File: src/rtl/histogram_ctrl_if.sv
// Bundle of the sample stream, bin readout stream, bin RAM port and frame interrupt
// used by histogram_ctrl; slave is the controller side, master the environment side.
interface histogram_ctrl_if #(
    parameter int P_DW      = 4,
    parameter int P_NUM_BIN = 8,
    parameter int P_CW      = 16
);
    localparam int AW = $clog2(P_NUM_BIN);

    logic [P_DW-1:0] rdata;
    logic            rvalid;
    logic            rlast;
    logic            rready;

    logic [P_CW-1:0] tdata;
    logic            tvalid;
    logic            tlast;
    logic            tready;

    logic [AW-1:0]   bin_addr;
    logic            bin_rd_en;
    logic            bin_we;
    logic [P_CW-1:0] bin_wdata;
    logic [P_CW-1:0] bin_rdata;

    logic            interrupt_out;

    modport slave (
        input  rdata, rvalid, rlast, tready, bin_rdata,
        output rready, tdata, tvalid, tlast,
        output bin_addr, bin_rd_en, bin_we, bin_wdata, interrupt_out
    );

    modport master (
        output rdata, rvalid, rlast, tready, bin_rdata,
        input  rready, tdata, tvalid, tlast,
        input  bin_addr, bin_rd_en, bin_we, bin_wdata, interrupt_out
    );
endinterface

File: src/rtl/histogram_ctrl.sv
// Histogram controller: clears bin RAM, accumulates one sample per two cycles, streams bins out.
// Optional macro HISTOGRAM_CLEAR_ON_READ_EN zeroes bins during readout and skips the per-frame CLEAR.
module histogram_ctrl #(
    parameter int P_DW      = 4,
    parameter int P_NUM_BIN = 8,
    parameter int P_CW      = 16
) (
    input logic             aclk,
    input logic             areset_n,
    histogram_ctrl_if.slave bus
);
    localparam int AW = $clog2(P_NUM_BIN);
    localparam logic [AW-1:0]   LAST_BIN = AW'(P_NUM_BIN - 1);
    localparam logic [P_CW-1:0] CNT_MAX  = '1;

    localparam logic [2:0] ST_CLEAR   = 3'd0;
    localparam logic [2:0] ST_ACC     = 3'd1;
    localparam logic [2:0] ST_ACC_WR  = 3'd2;
    localparam logic [2:0] ST_RO_REQ  = 3'd3;
    localparam logic [2:0] ST_RO_LOAD = 3'd4;
    localparam logic [2:0] ST_RO_SEND = 3'd5;
    localparam logic [2:0] ST_DONE    = 3'd6;

    logic [2:0]      state;
    logic [AW-1:0]   cnt;
    logic [AW-1:0]   idx_q;
    logic            last_q;
    logic            active;
    logic [P_CW-1:0] tdata_q;
    logic [AW-1:0]   bin_sel;
    logic [P_CW-1:0] bin_inc;

    assign bin_sel = bus.rdata[P_DW-1 -: AW];
    assign bin_inc = (bus.bin_rdata == CNT_MAX) ? CNT_MAX : bus.bin_rdata + P_CW'(1);

    // active stays low for the cycle following a reset edge so every output is quiet then
    always_ff @(posedge aclk) begin
        if (!areset_n) begin
            state   <= ST_CLEAR;
            cnt     <= '0;
            idx_q   <= '0;
            last_q  <= 1'b0;
            active  <= 1'b0;
            tdata_q <= '0;
        end else begin
            active <= 1'b1;
            case (state)
                ST_CLEAR: begin
                    if (active) begin
                        if (cnt == LAST_BIN) begin
                            cnt   <= '0;
                            state <= ST_ACC;
                        end else begin
                            cnt <= cnt + AW'(1);
                        end
                    end
                end
                ST_ACC: begin
                    if (bus.rvalid) begin
                        idx_q  <= bin_sel;
                        last_q <= bus.rlast;
                        state  <= ST_ACC_WR;
                    end
                end
                ST_ACC_WR:  state <= last_q ? ST_RO_REQ : ST_ACC;
                ST_RO_REQ:  state <= ST_RO_LOAD;
                ST_RO_LOAD: begin
                    tdata_q <= bus.bin_rdata;
                    state   <= ST_RO_SEND;
                end
                ST_RO_SEND: begin
                    if (bus.tready) begin
                        if (cnt == LAST_BIN) begin
                            cnt   <= '0;
                            state <= ST_DONE;
                        end else begin
                            cnt   <= cnt + AW'(1);
                            state <= ST_RO_REQ;
                        end
                    end
                end
`ifdef HISTOGRAM_CLEAR_ON_READ_EN
                ST_DONE:    state <= ST_ACC;
`else
                ST_DONE:    state <= ST_CLEAR;
`endif
                default:    state <= ST_CLEAR;
            endcase
        end
    end

    always_comb begin
        bus.rready        = 1'b0;
        bus.tdata         = tdata_q;
        bus.tvalid        = 1'b0;
        bus.tlast         = 1'b0;
        bus.bin_addr      = '0;
        bus.bin_rd_en     = 1'b0;
        bus.bin_we        = 1'b0;
        bus.bin_wdata     = '0;
        bus.interrupt_out = 1'b0;
        case (state)
            ST_CLEAR: begin
                if (active) begin
                    bus.bin_we   = 1'b1;
                    bus.bin_addr = cnt;
                end
            end
            ST_ACC: begin
                bus.rready    = 1'b1;
                bus.bin_rd_en = bus.rvalid;
                bus.bin_addr  = bin_sel;
            end
            ST_ACC_WR: begin
                bus.bin_we    = 1'b1;
                bus.bin_addr  = idx_q;
                bus.bin_wdata = bin_inc;
            end
            ST_RO_REQ: begin
                bus.bin_rd_en = 1'b1;
                bus.bin_addr  = cnt;
            end
            ST_RO_LOAD: begin
`ifdef HISTOGRAM_CLEAR_ON_READ_EN
                bus.bin_we   = 1'b1;
                bus.bin_addr = cnt;
`endif
            end
            ST_RO_SEND: begin
                bus.tvalid = 1'b1;
                bus.tlast  = (cnt == LAST_BIN);
            end
            ST_DONE:    bus.interrupt_out = 1'b1;
            default: ;
        endcase
    end
endmodule

File: src/flat_wrapper.sv
// flat-port wrapper written by rule: the top's interface ports become plain ports
module histogram_ctrl_flat 
#(
    parameter int P_DW      = 4,
    parameter int P_NUM_BIN = 8,
    parameter int P_CW      = 16
)
  (aclk, areset_n, bus_rdata, bus_rvalid, bus_rlast, bus_tready, bus_bin_rdata, bus_rready, bus_tdata, bus_tvalid, bus_tlast, bus_bin_addr, bus_bin_rd_en, bus_bin_we, bus_bin_wdata, bus_interrupt_out);
  histogram_ctrl_if #(.P_DW(P_DW), .P_NUM_BIN(P_NUM_BIN), .P_CW(P_CW)) bus_i ();
  input logic aclk;
  input logic areset_n;
  input wire logic [$bits(bus_i.rdata)-1:0] bus_rdata;
  input wire logic [$bits(bus_i.rvalid)-1:0] bus_rvalid;
  input wire logic [$bits(bus_i.rlast)-1:0] bus_rlast;
  input wire logic [$bits(bus_i.tready)-1:0] bus_tready;
  input wire logic [$bits(bus_i.bin_rdata)-1:0] bus_bin_rdata;
  output wire logic [$bits(bus_i.rready)-1:0] bus_rready;
  output wire logic [$bits(bus_i.tdata)-1:0] bus_tdata;
  output wire logic [$bits(bus_i.tvalid)-1:0] bus_tvalid;
  output wire logic [$bits(bus_i.tlast)-1:0] bus_tlast;
  output wire logic [$bits(bus_i.bin_addr)-1:0] bus_bin_addr;
  output wire logic [$bits(bus_i.bin_rd_en)-1:0] bus_bin_rd_en;
  output wire logic [$bits(bus_i.bin_we)-1:0] bus_bin_we;
  output wire logic [$bits(bus_i.bin_wdata)-1:0] bus_bin_wdata;
  output wire logic [$bits(bus_i.interrupt_out)-1:0] bus_interrupt_out;
  assign bus_i.rdata = bus_rdata;
  assign bus_i.rvalid = bus_rvalid;
  assign bus_i.rlast = bus_rlast;
  assign bus_i.tready = bus_tready;
  assign bus_i.bin_rdata = bus_bin_rdata;
  assign bus_rready = bus_i.rready;
  assign bus_tdata = bus_i.tdata;
  assign bus_tvalid = bus_i.tvalid;
  assign bus_tlast = bus_i.tlast;
  assign bus_bin_addr = bus_i.bin_addr;
  assign bus_bin_rd_en = bus_i.bin_rd_en;
  assign bus_bin_we = bus_i.bin_we;
  assign bus_bin_wdata = bus_i.bin_wdata;
  assign bus_interrupt_out = bus_i.interrupt_out;
  histogram_ctrl #(.P_DW(P_DW), .P_NUM_BIN(P_NUM_BIN), .P_CW(P_CW)) u_core (.aclk(aclk), .areset_n(areset_n), .bus(bus_i));
endmodule
File: config.mk
export PLATFORM = asap7
export DESIGN_NAME = histogram_ctrl_flat
export DESIGN_NICKNAME = d
export VERILOG_FILES = /design/src/rtl/histogram_ctrl_if.sv /design/src/rtl/histogram_ctrl.sv /design/src/flat_wrapper.sv
export SDC_FILE = /design/constraint.sdc
export NUM_CORES = 1
export LEC_CHECK = 0
export ABC_AREA = 0
export BUFFER_PORTS_ARGS = -buffer_cell BUFx2_ASAP7_75t_R
export CAP_MARGIN = 20
export CORE_MARGIN = 3
export CORE_UTILIZATION = 56
export CORNER = TC
export DETAILED_ROUTE_END_ITERATION = 8
export PLACE_DENSITY = 0.95
export SLEW_MARGIN = 10
export SYNTH_ARGS = -nofsm -noshare
export SYNTH_HDL_FRONTEND = slang
export SYNTH_SLANG_ARGS = --single-unit
File: constraint.sdc
# times in ps, capacitances in fF
create_clock -name aclk -period 595 [get_ports aclk]
set_clock_uncertainty 5 [all_clocks]
set_input_delay 89.25 -clock aclk [delete_from_list [all_inputs] [get_ports aclk]]
set_output_delay 89.25 -clock aclk [all_outputs]
set_load 10 [all_outputs]
# ---- Yosys cells after proc, flatten, opt, wreduce, memory -nomap -nowiden
# Cells that the tools add are included.
dict set report totals {
  out_inout_bits 41
  reg_bits 27
  input_bits 25
  elab_cells 48
}
dict set report classes {
  eq_ne 12
  mux 23
  n_addsub 2
  reduce_logical 5
}
# operator count
set ops {}
lappend ops {{two-way mux 16 bit} 2}
lappend ops {{two-way mux 3 bit} 9}
lappend ops {{one-hot mux 3 bit (6 select lines)} 1}
lappend ops {{adder 16 x 1 -> 16 bit, second input constant} 1}
lappend ops {{== test 16 bit, second input constant} 1}
lappend ops {{== test 3 bit, second input constant} 4}
lappend ops {{one-hot mux 3 bit (4 select lines)} 1}
lappend ops {{== test 3 x 2 -> 1 bit, second input constant} 2}
lappend ops {{two-way mux 1 bit} 6}
lappend ops {{one-hot mux 3 bit (2 select lines)} 1}
lappend ops {{inequality test 2 x 1 -> 1 bit, second input constant} 2}
lappend ops {{inequality test 2 bit, second input constant} 2}
lappend ops {{one-hot mux 1 bit (2 select lines)} 2}
lappend ops {{AND reduction 4 bit} 1}
lappend ops {{adder 3 x 1 -> 3 bit, second input constant} 1}
lappend ops {{== test 3 x 1 -> 1 bit, second input constant} 1}
lappend ops {{zero test 3 bit} 1}
lappend ops {{AND reduction 3 bit} 1}
lappend ops {{two-way mux 2 bit} 1}
lappend ops {{AND reduction 2 bit} 1}
lappend ops {{nonzero test 2 bit} 1}

# ---- Depth between registers and ports, before layout
# Gate-level depths: netlist of run 1.
dict set report logic_depth {
  depth_word 4
  depth_mapped 7
  mapped_depth_nobuf 4
}

# ---- Worst setup path after synthesis of run 1
# Ideal clock, no wire load.
dict set report synth_timing {
  path_kind {input -> output}
  from {input bus_bin_rdata[3]}
  to {output bus_bin_wdata[15]}
  slack_ps 240.8
  cell_stages 5
  path_buffers 1
  arrival_time_ps 259.9
  t_required_ps 500.8
  path_cell_list {AND4x2 BUFx6f AND3x1 AND5x1 OA21x2}
}
dict set report synth_via {
  elab_chain_len 3
  elab_cells_between_ends 4
  classes_between {1 x add/sub; 1 x eq/ne; 2 x mux}
}
# item line
set synth_rtl {}
lappend synth_rtl {{start: declaration} flat_wrapper.sv:16} ;# input wire logic [$bits(bus_i.bin_rdata)-1:0] bus_bin_rdata;
lappend synth_rtl {{adder 16 x 1 -> 16 bit / == test 16 bit (equally long branches)} histogram_ctrl.sv:34} ;# assign bin_inc = (bus.bin_rdata == CNT_MAX) ? CNT_MAX : bus.bin_rdata + P_CW'(1);
lappend synth_rtl {{two-way mux 16 bit *} histogram_ctrl.sv:34}
lappend synth_rtl {{two-way mux 16 bit *} histogram_ctrl.sv:102} ;# case (state)
lappend synth_rtl {{end: declaration} flat_wrapper.sv:24} ;# output wire logic [$bits(bus_i.bin_wdata)-1:0] bus_bin_wdata;
# Mark *: on every way between the ends. The rest lies on a longest branch, timed or not.

# ---- Final worst setup path of run 1
dict set report layout_timing {
  from {register u_core.state[1]}
  to {output bus_bin_wdata[12]}
}
dict set report layout_via {
  elab_chain_len 2
}
# item line
set layout_rtl {}
lappend layout_rtl {{start: declaration} histogram_ctrl.sv:24} ;# logic [2:0] state;
lappend layout_rtl {{start signal: assignment} histogram_ctrl.sv:65} ;# ST_ACC_WR: state <= last_q ? ST_RO_REQ : ST_ACC;
lappend layout_rtl {{== test 3 x 2 -> 1 bit} histogram_ctrl.sv:102}
lappend layout_rtl {{two-way mux 16 bit} histogram_ctrl.sv:102}
# No other way between the ends.

==> key figures, run 1 <==
Synth
  – Post-synthesis instance area: 25.81 um2
  – Post-synthesis sequential area ratio: 0.3051
  – Syn Area/Cell: 0.1212 um2
  – Yosys top cell area share: 0.3051
  – Area leader, netlist: DFFHQNx1
  – Async SR Flop Fraction: 0
  – Synth Register Bits: 27
  – Synth Flop Type: DFFHQNx1
  – Ys Warns: 1
  – Netlist cell types: 28
  – Post-Syn Nets: 238
  – Mapped Cells: 213
  – Synth area leaders: DFFHQNx1 (31%), OA211x2 (12%), NAND2x1 (8.8%), OA21x2 (7.5%), XOR2x2 (5.6%)

Drt
  – Final ANT Viol Nets: 0
  – Number of vias per cell: 6.671
  – Wire length per cell: 2.054 um
  – 1st-pass router iterations: 3
  – Starting DRC count in detailed routing: 59
  – # DRC: 0
  – Vias after detailed routing: 2,088
  – Routed WL: 643 um

STA
  – Max-slew violation count: 0
  – Final Setup Violations: 0
  – Hold slack: 51.09 ps
  – Final cycle utilization of the critical path: 0.7852
  – Post-Route Setup TNS: 0 ps
  – Unrepaired setup endpoints after global routing: no
  – Fmax: 2140 MHz
  – Endpoints failing hold: 0
  – Slew HR: 0.5616
  – Min Tclk post-route: 467.2 ps
  – Worst Tran Pin Value: 140.3 ps

Global route
  – Gr usage total: 0.04695
  – First-pass GRT wire length: 990 um
  – Vias in the first global route: 1,899
  – Total gr overflow: 0
  – Largest net degree at the start of global routing: 33

Power and ir drop
  – Pleak: 31.21 nW
  – NetSw: 0.02482 mW
  – Net Sw Frac: 0.2330
  – Pwr/cell area: 3437 nW/um2
  – Clk pwr share: 0.365
  – Cell-internal power: 0.08167 mW
  – Gate power share: 0.128
  – Flop pwr share: 0.508
  – Max VDD drop: 1.798 mV

Die
  – Die area: 163.5 um2
  – Core area: 43.74 um2
  – Die height: 12.79 um
  – Ports: 66
  – Initial core utilization: 0.5900
  – Cell Rows: 24
  – Die X: 12.79 um

Critical path
  – Critical Path AT: 373 ps
  – Worst path cell trace: INVx1, AND3x1, OA211x2, BUFx2
  – Worst Setup End Kind: primary output
  – Worst Path Required: 501 ps
  – Slowest cell on the critical path: DFFHQNx1
  – Worst-path maximum fanout: 21
  – Worst Reg-to-Reg Cells: 4
  – Critical path startpoint category: register
  – CP max stage delay: 96 ps
  – Worst setup path class: register to primary output

Final layout
  – Share of post-route cells with drive strength above 1: 0.5396
  – Utilization after layout: 0.7087
  – Layout area overhead: 20.11%
  – Post-layout nets: 291
  – Antenna cells: 0
  – Finished Cell Area: 31.00 um2

Clock network
  – Sink Count: 27
  – Hold_buf cts: 0
  – Cts repair resizes: 0
  – CTS tree: built
  – Root Driver: BUFx2
  – Num CTS Buffers: 3
  – Max Root-Sink Buffers: 2
  – Worst-Skew Late Latency: 53 ps
  – Clock slew at the register clock pins of the worst setup and hold paths: 48 ps
  – Total number of H-tree levels: 1
  – Setup repair bufs after CTS: 0

Placed design
  – Post-Place Cell Area: 30.34 um2
  – Detail Placement HPWL: 528.2 um
  – RD Place Congestion: 0.5005
  – IO buf count: 64

Min path
  – Worst min path class: input pin to register
  – Hold depth: 1

Outcome
  – Outcome: finished, final reports clean

Flow run
  – Max Cap Viol: 0
[power groups by stage]
stage / clock network, mW / registers, mW / logic (mW)
final: 0.0389 / 0.0541 / 0.0136
after global routing: 0.0407 / 0.0541 / 0.0142
after global placement: 0 / 0.0566 / 0.0134
after floorplan: 0 / 0.0565 / 0.00797
after detailed placement: 0 / 0.0566 / 0.0136
after CTS: 0.0394 / 0.0541 / 0.0136
[critical path: cells and delay by family (launching register included)]
family,cells,cell delay [ps]
compound gates,1,70
buf+inv,2,76
flops,1,96
simple gates,1,71
[routing by layer]
metal / wire length, um / GRT usage / up-vias
M1: - / - / 833
M2: 193 / 0.07940 / 1079
M3: 291 / 0.08892 / 120
M4: 72 / 0.02947 / 56
M5: 86 / 0.03415 / 0
M6: 0 / 0 / 0
M7: 0 / 0 / -
[Yosys cell counts (4+ instances only)]
master and instances:
AND4x2 5, NAND2x1 26, AND3x1 12, INVx1 32
OA211x2 26, BUFx2 7, BUFx3 4, OA21x2 19
AND2x2 7, DFFHQNx1 27, XOR2x2 9, AND4x1 4
NOR2x1 4
[worst paths after layout]
path / from / endpoint / slack, ps
hold reg to reg: u_core.bus.tdata[0] / u_core.bus.tdata[0] / 77
setup reg to reg: u_core.state[1] / u_core.state[1] / 296
hold / removal: areset_n / u_core.active / 51
setup / recovery: u_core.state[1] / bus_bin_wdata[12] / 128
[final cells by class]
type,instances,area (um2)
flip-flops and latches,27,7.873
multi-input cells,138,15.00
inverters,32,1.400
well taps,48,1.400
fillers,250,12.74
repair buffers,64,4.666
clock buffers,4,0.6561
[flip-flops by register name (all words and copies together) (netlist names)]
name,flops
u_core.active,1
u_core.bus.tdata,16
u_core.cnt,3
u_core.idx_q,3
u_core.last_q,1
u_core.state,3
[cells in the final DEF (no fill, tap or decap)]
| cell | count |
|---|---|
| BUFx2 | 67 |
| AND4x1 | 4 |
| AOI21x1 | 2 |
| AO22x1 | 2 |
| NAND2x1 | 26 |
| OA21x2 | 19 |
| OR4x1 | 2 |
| AO211x2 | 1 |
| NOR2x1 | 4 |
| AND3x1 | 12 |
| OR3x1 | 1 |
| AND4x2 | 5 |
| AO222x2 | 3 |
| XOR2x1 | 1 |
| AND5x1 | 3 |
| XNOR2x2 | 2 |
| NOR3x1 | 1 |
| DFFHQNx1 | 27 |
| XOR2x2 | 9 |
| BUFx24 | 1 |
| AND2x2 | 7 |
| OAI21x1 | 2 |
| INVx1 | 32 |
| OA211x2 | 26 |
| AO21x1 | 3 |
| OR2x2 | 3 |
[stage by stage]
| stage | cells | setup WS [ps] | total power, mW |
|---|---|---|---|
| 2_1_floorplan | 213 | 240.8 | 0.06451 |
| 3_3_place_gp | 309 | 171.2 | 0.07000 |
| 3_5_place_dp | 309 | 170.1 | 0.07016 |
| 4_1_cts | 313 | 128.9 | 0.1071 |
| 5_1_grt | 313 | 111.9 | 0.1090 |
| 6_report | 313 | 127.8 | 0.1065 |
[cells by family after synthesis]
group	after synthesis	share of synthesized area
and+or+nand+nor	68	0.2458
xor gates and xnor gates	12	0.07514
DFF	27	0.3051
buffers and inverters	48	0.1136
AOI/OAI and AO/OA	58	0.2605
Power figures use the tool's default switching activity.
==> run 2: changes to the inputs <==
--- a/config.mk
+++ b/config.mk
@@ -9,10 +9,10 @@
 export BUFFER_PORTS_ARGS = -buffer_cell BUFx2_ASAP7_75t_R
 export CAP_MARGIN = 20
 export CORE_MARGIN = 3
-export CORE_UTILIZATION = 56
+export CORE_UTILIZATION = 47
 export CORNER = TC
 export DETAILED_ROUTE_END_ITERATION = 8
-export PLACE_DENSITY = 0.95
+export PLACE_DENSITY = 0.9
 export SLEW_MARGIN = 10
 export SYNTH_ARGS = -nofsm -noshare
 export SYNTH_HDL_FRONTEND = slang
==> constraint.sdc (replaced) <==
# times in ps, capacitances in fF
create_clock -name aclk -period 380 [get_ports aclk]
set_clock_uncertainty 5 [all_clocks]
set_input_delay 57 -clock aclk [delete_from_list [all_inputs] [get_ports aclk]]
set_output_delay 57 -clock aclk [all_outputs]
set_load 10 [all_outputs]
==> run 2 against run 1 <==
Effect of this change: final cell count increased by 2.6%; register-to-register slack got worse by 190 ps; critical path depth unchanged; clock-buffer cell count unchanged; sequential power increased by 57%; die area increased by 9.9%; global-route usage decreased by 0.41 points; total power increased by 33%.
==> key figures, run 2 (synthesis gave the netlist of run 1 again) <==
Final layout
  – Commonest cells after routing, fill and taps aside: BUFx2 (68), INVx1 (32), DFFHQNx1 (27), NAND2x1 (26), OA211x2 (26)
  – Fill count: 294 (+18%)
  – FF+latch area: 7.873 um2 (unchanged)
  – Share of post-route cells with drive strength above 1: 0.5465 (+0.006846)
  – Max reg flops: 16 (unchanged)
  – Antenna cells: 0 (unchanged)
  – Post-layout nets: 295 (+1.4%)
  – Commonest non-fill, non-tap cell in the layout: BUFx2
  – Multi-input logic area: 15.00 um2 (unchanged)
  – Layout area overhead: 20.51%
  – Utilization after layout: 0.6032 (-0.1054)

STA
  – Post-Route Setup TNS: 0 ps (unchanged)
  – Endpoints failing hold: 0 (unchanged)
  – Final cycle utilization of the critical path: 0.9653
  – Slew HR: 0.5737 (+0.01208)
  – Min Tclk post-route: 366.8 ps
  – Worst Tran Pin Value: 136.4 ps (-3.865 ps)
  – Fmax: 2726 MHz
  – Final Setup Violations: 0 (unchanged)
  – Max-slew violation count: 0 (unchanged)
  – Unrepaired setup endpoints after global routing: no

Die
  – Core area: 51.55 um2 (+18%)
  – Die X: 13.41 um (+4.9%)
  – Ports: 66 (unchanged)
  – Cell Rows: 26 (+8.3%)
  – Die area: 179.8 um2 (+9.9%)
  – Die height: 13.41 um (+4.9%)
  – Initial core utilization: 0.5006 (-0.08944)

Flow run
  – Max Cap Viol: 0 (unchanged)

Critical path
  – Critical path startpoint category: register
  – Worst Setup End Kind: primary output
  – Worst setup path class: register to primary output
  – Worst Reg-to-Reg Cells: 3 (-1)
  – Critical Path AT: 305 ps (-68 ps)
  – Worst Path Required: 318 ps (-183 ps)
  – Worst-path maximum fanout: 16 (-24%)
  – Reg2reg setup slack: 104 ps (-192 ps)

Drt
  – Routed WL: 653 um (+1.6%)
  – Number of vias per cell: 6.670 (about the same)
  – Starting DRC count in detailed routing: 21 (-64%)
  – Wire length per cell: 2.034 um (-0.98%)
  – # DRC: 0 (unchanged)
  – 1st-pass router iterations: 4 (+1)
  – Final ANT Viol Nets: 0 (unchanged)
  – Vias after detailed routing: 2,141 (+2.5%)

Clock network
  – Num CTS Buffers: 3 (unchanged)
  – CTS tree: built
  – Hold_buf cts: 0 (unchanged)
  – Root Driver: BUFx2
  – Setup repair bufs after CTS: 0 (unchanged)
  – Worst-Skew Late Latency: 51 ps (-2 ps)
  – Clock slew at the register clock pins of the worst setup and hold paths: 45 ps (-3 ps)
  – Max Root-Sink Buffers: 2 (unchanged)
  – Total number of H-tree levels: 1 (unchanged)
  – Sink Count: 27 (unchanged)
  – Cts repair resizes: 0 (unchanged)

Placed design
  – Detail Placement HPWL: 531.4 um (+0.61%)
  – RD Place Congestion: 0.5067 (+1.2%)
  – IO buf count: 64 (unchanged)

Power and ir drop
  – Pwr/cell area: 4561 nW/um2 (+33%)
  – Max VDD drop: 1.752 mV (-2.6%)
  – Pleak: 31.36 nW (+0.47%)

Global route
  – Gr usage total: 0.04283 (-0.004117)
  – First-pass GRT wire length: 997 um (+0.71%)
  – Largest net degree at the start of global routing: 33 (unchanged)
  – Total gr overflow: 0 (unchanged)
  – Vias in the first global route: 1,974 (+3.9%)

Min path
  – Hold depth: 1 (unchanged)
  – Worst min path class: input pin to register

Outcome
  – Outcome: finished, final reports clean
[run 2: changes by cell type in the layout (fill, tap and decap cells not counted)]
cell	previous run	this run
BUFx2	67	68
BUFx24	1	0
BUFx3	0	4
[run 2: metrics by stage]
stage | worst slack [ps] | hold WS [ps] | area, um2 | cells | power (mW)
final | 13.20 | 24.81 | 31.10 | 321 | 0.1418
after global routing | 2.614 | 22.50 | 31.10 | 321 | 0.1453
after CTS | 13.25 | 24.15 | 31.10 | 321 | 0.1421
after detailed placement | 32.23 | 77.39 | 30.81 | 317 | 0.1099
after global placement | 36.45 | 77.27 | 30.81 | 317 | 0.1097
after floorplan | 87.78 | 41.39 | 25.81 | 213 | 0.1010
[run 2: worst paths after layout]
check | to | from
setup / recovery | bus_bin_wdata[12] | u_core.state[0]
hold / removal | u_core.active | areset_n
setup reg to reg | u_core.bus.tdata[8] | u_core.state[0]
hold reg to reg | u_core.bus.tdata[11] | u_core.bus.tdata[11]
[run 2: per-layer routing]
layer  global-route usage  wire (um)  up-vias
M7                      0          0        -
M6                      0          0        0
M5                0.03002         77        0
M4                0.02427         80       55
M3                0.07963        280      134
M2                0.07739        215     1111
M1                      -          -      841
[run 2: worst max-delay path, stage by stage, from the launching register on]
cell and delay [ps]:
DFFHQNx1 89, AND3x1 52, BUFx3 41, OA211x2 31, BUFx2 37
[run 2: power breakdown]
part	total (mW)	switching [mW]	leakage (nW)	internal, mW
Combinational	0.0213	0.0114	25.2	0.00988
Sequential	0.0847	0.000808	5.93	0.0839
Clock	0.0358	0.0250	0.273	0.0108
[run 2: cell type report]
type	count	share of cell area
timing repair buffer	68	0.1613
multi-input combinational	138	0.4824
tap	52	0.04876
inverter	32	0.04501
clock buffer	4	0.009376
sequential	27	0.2532
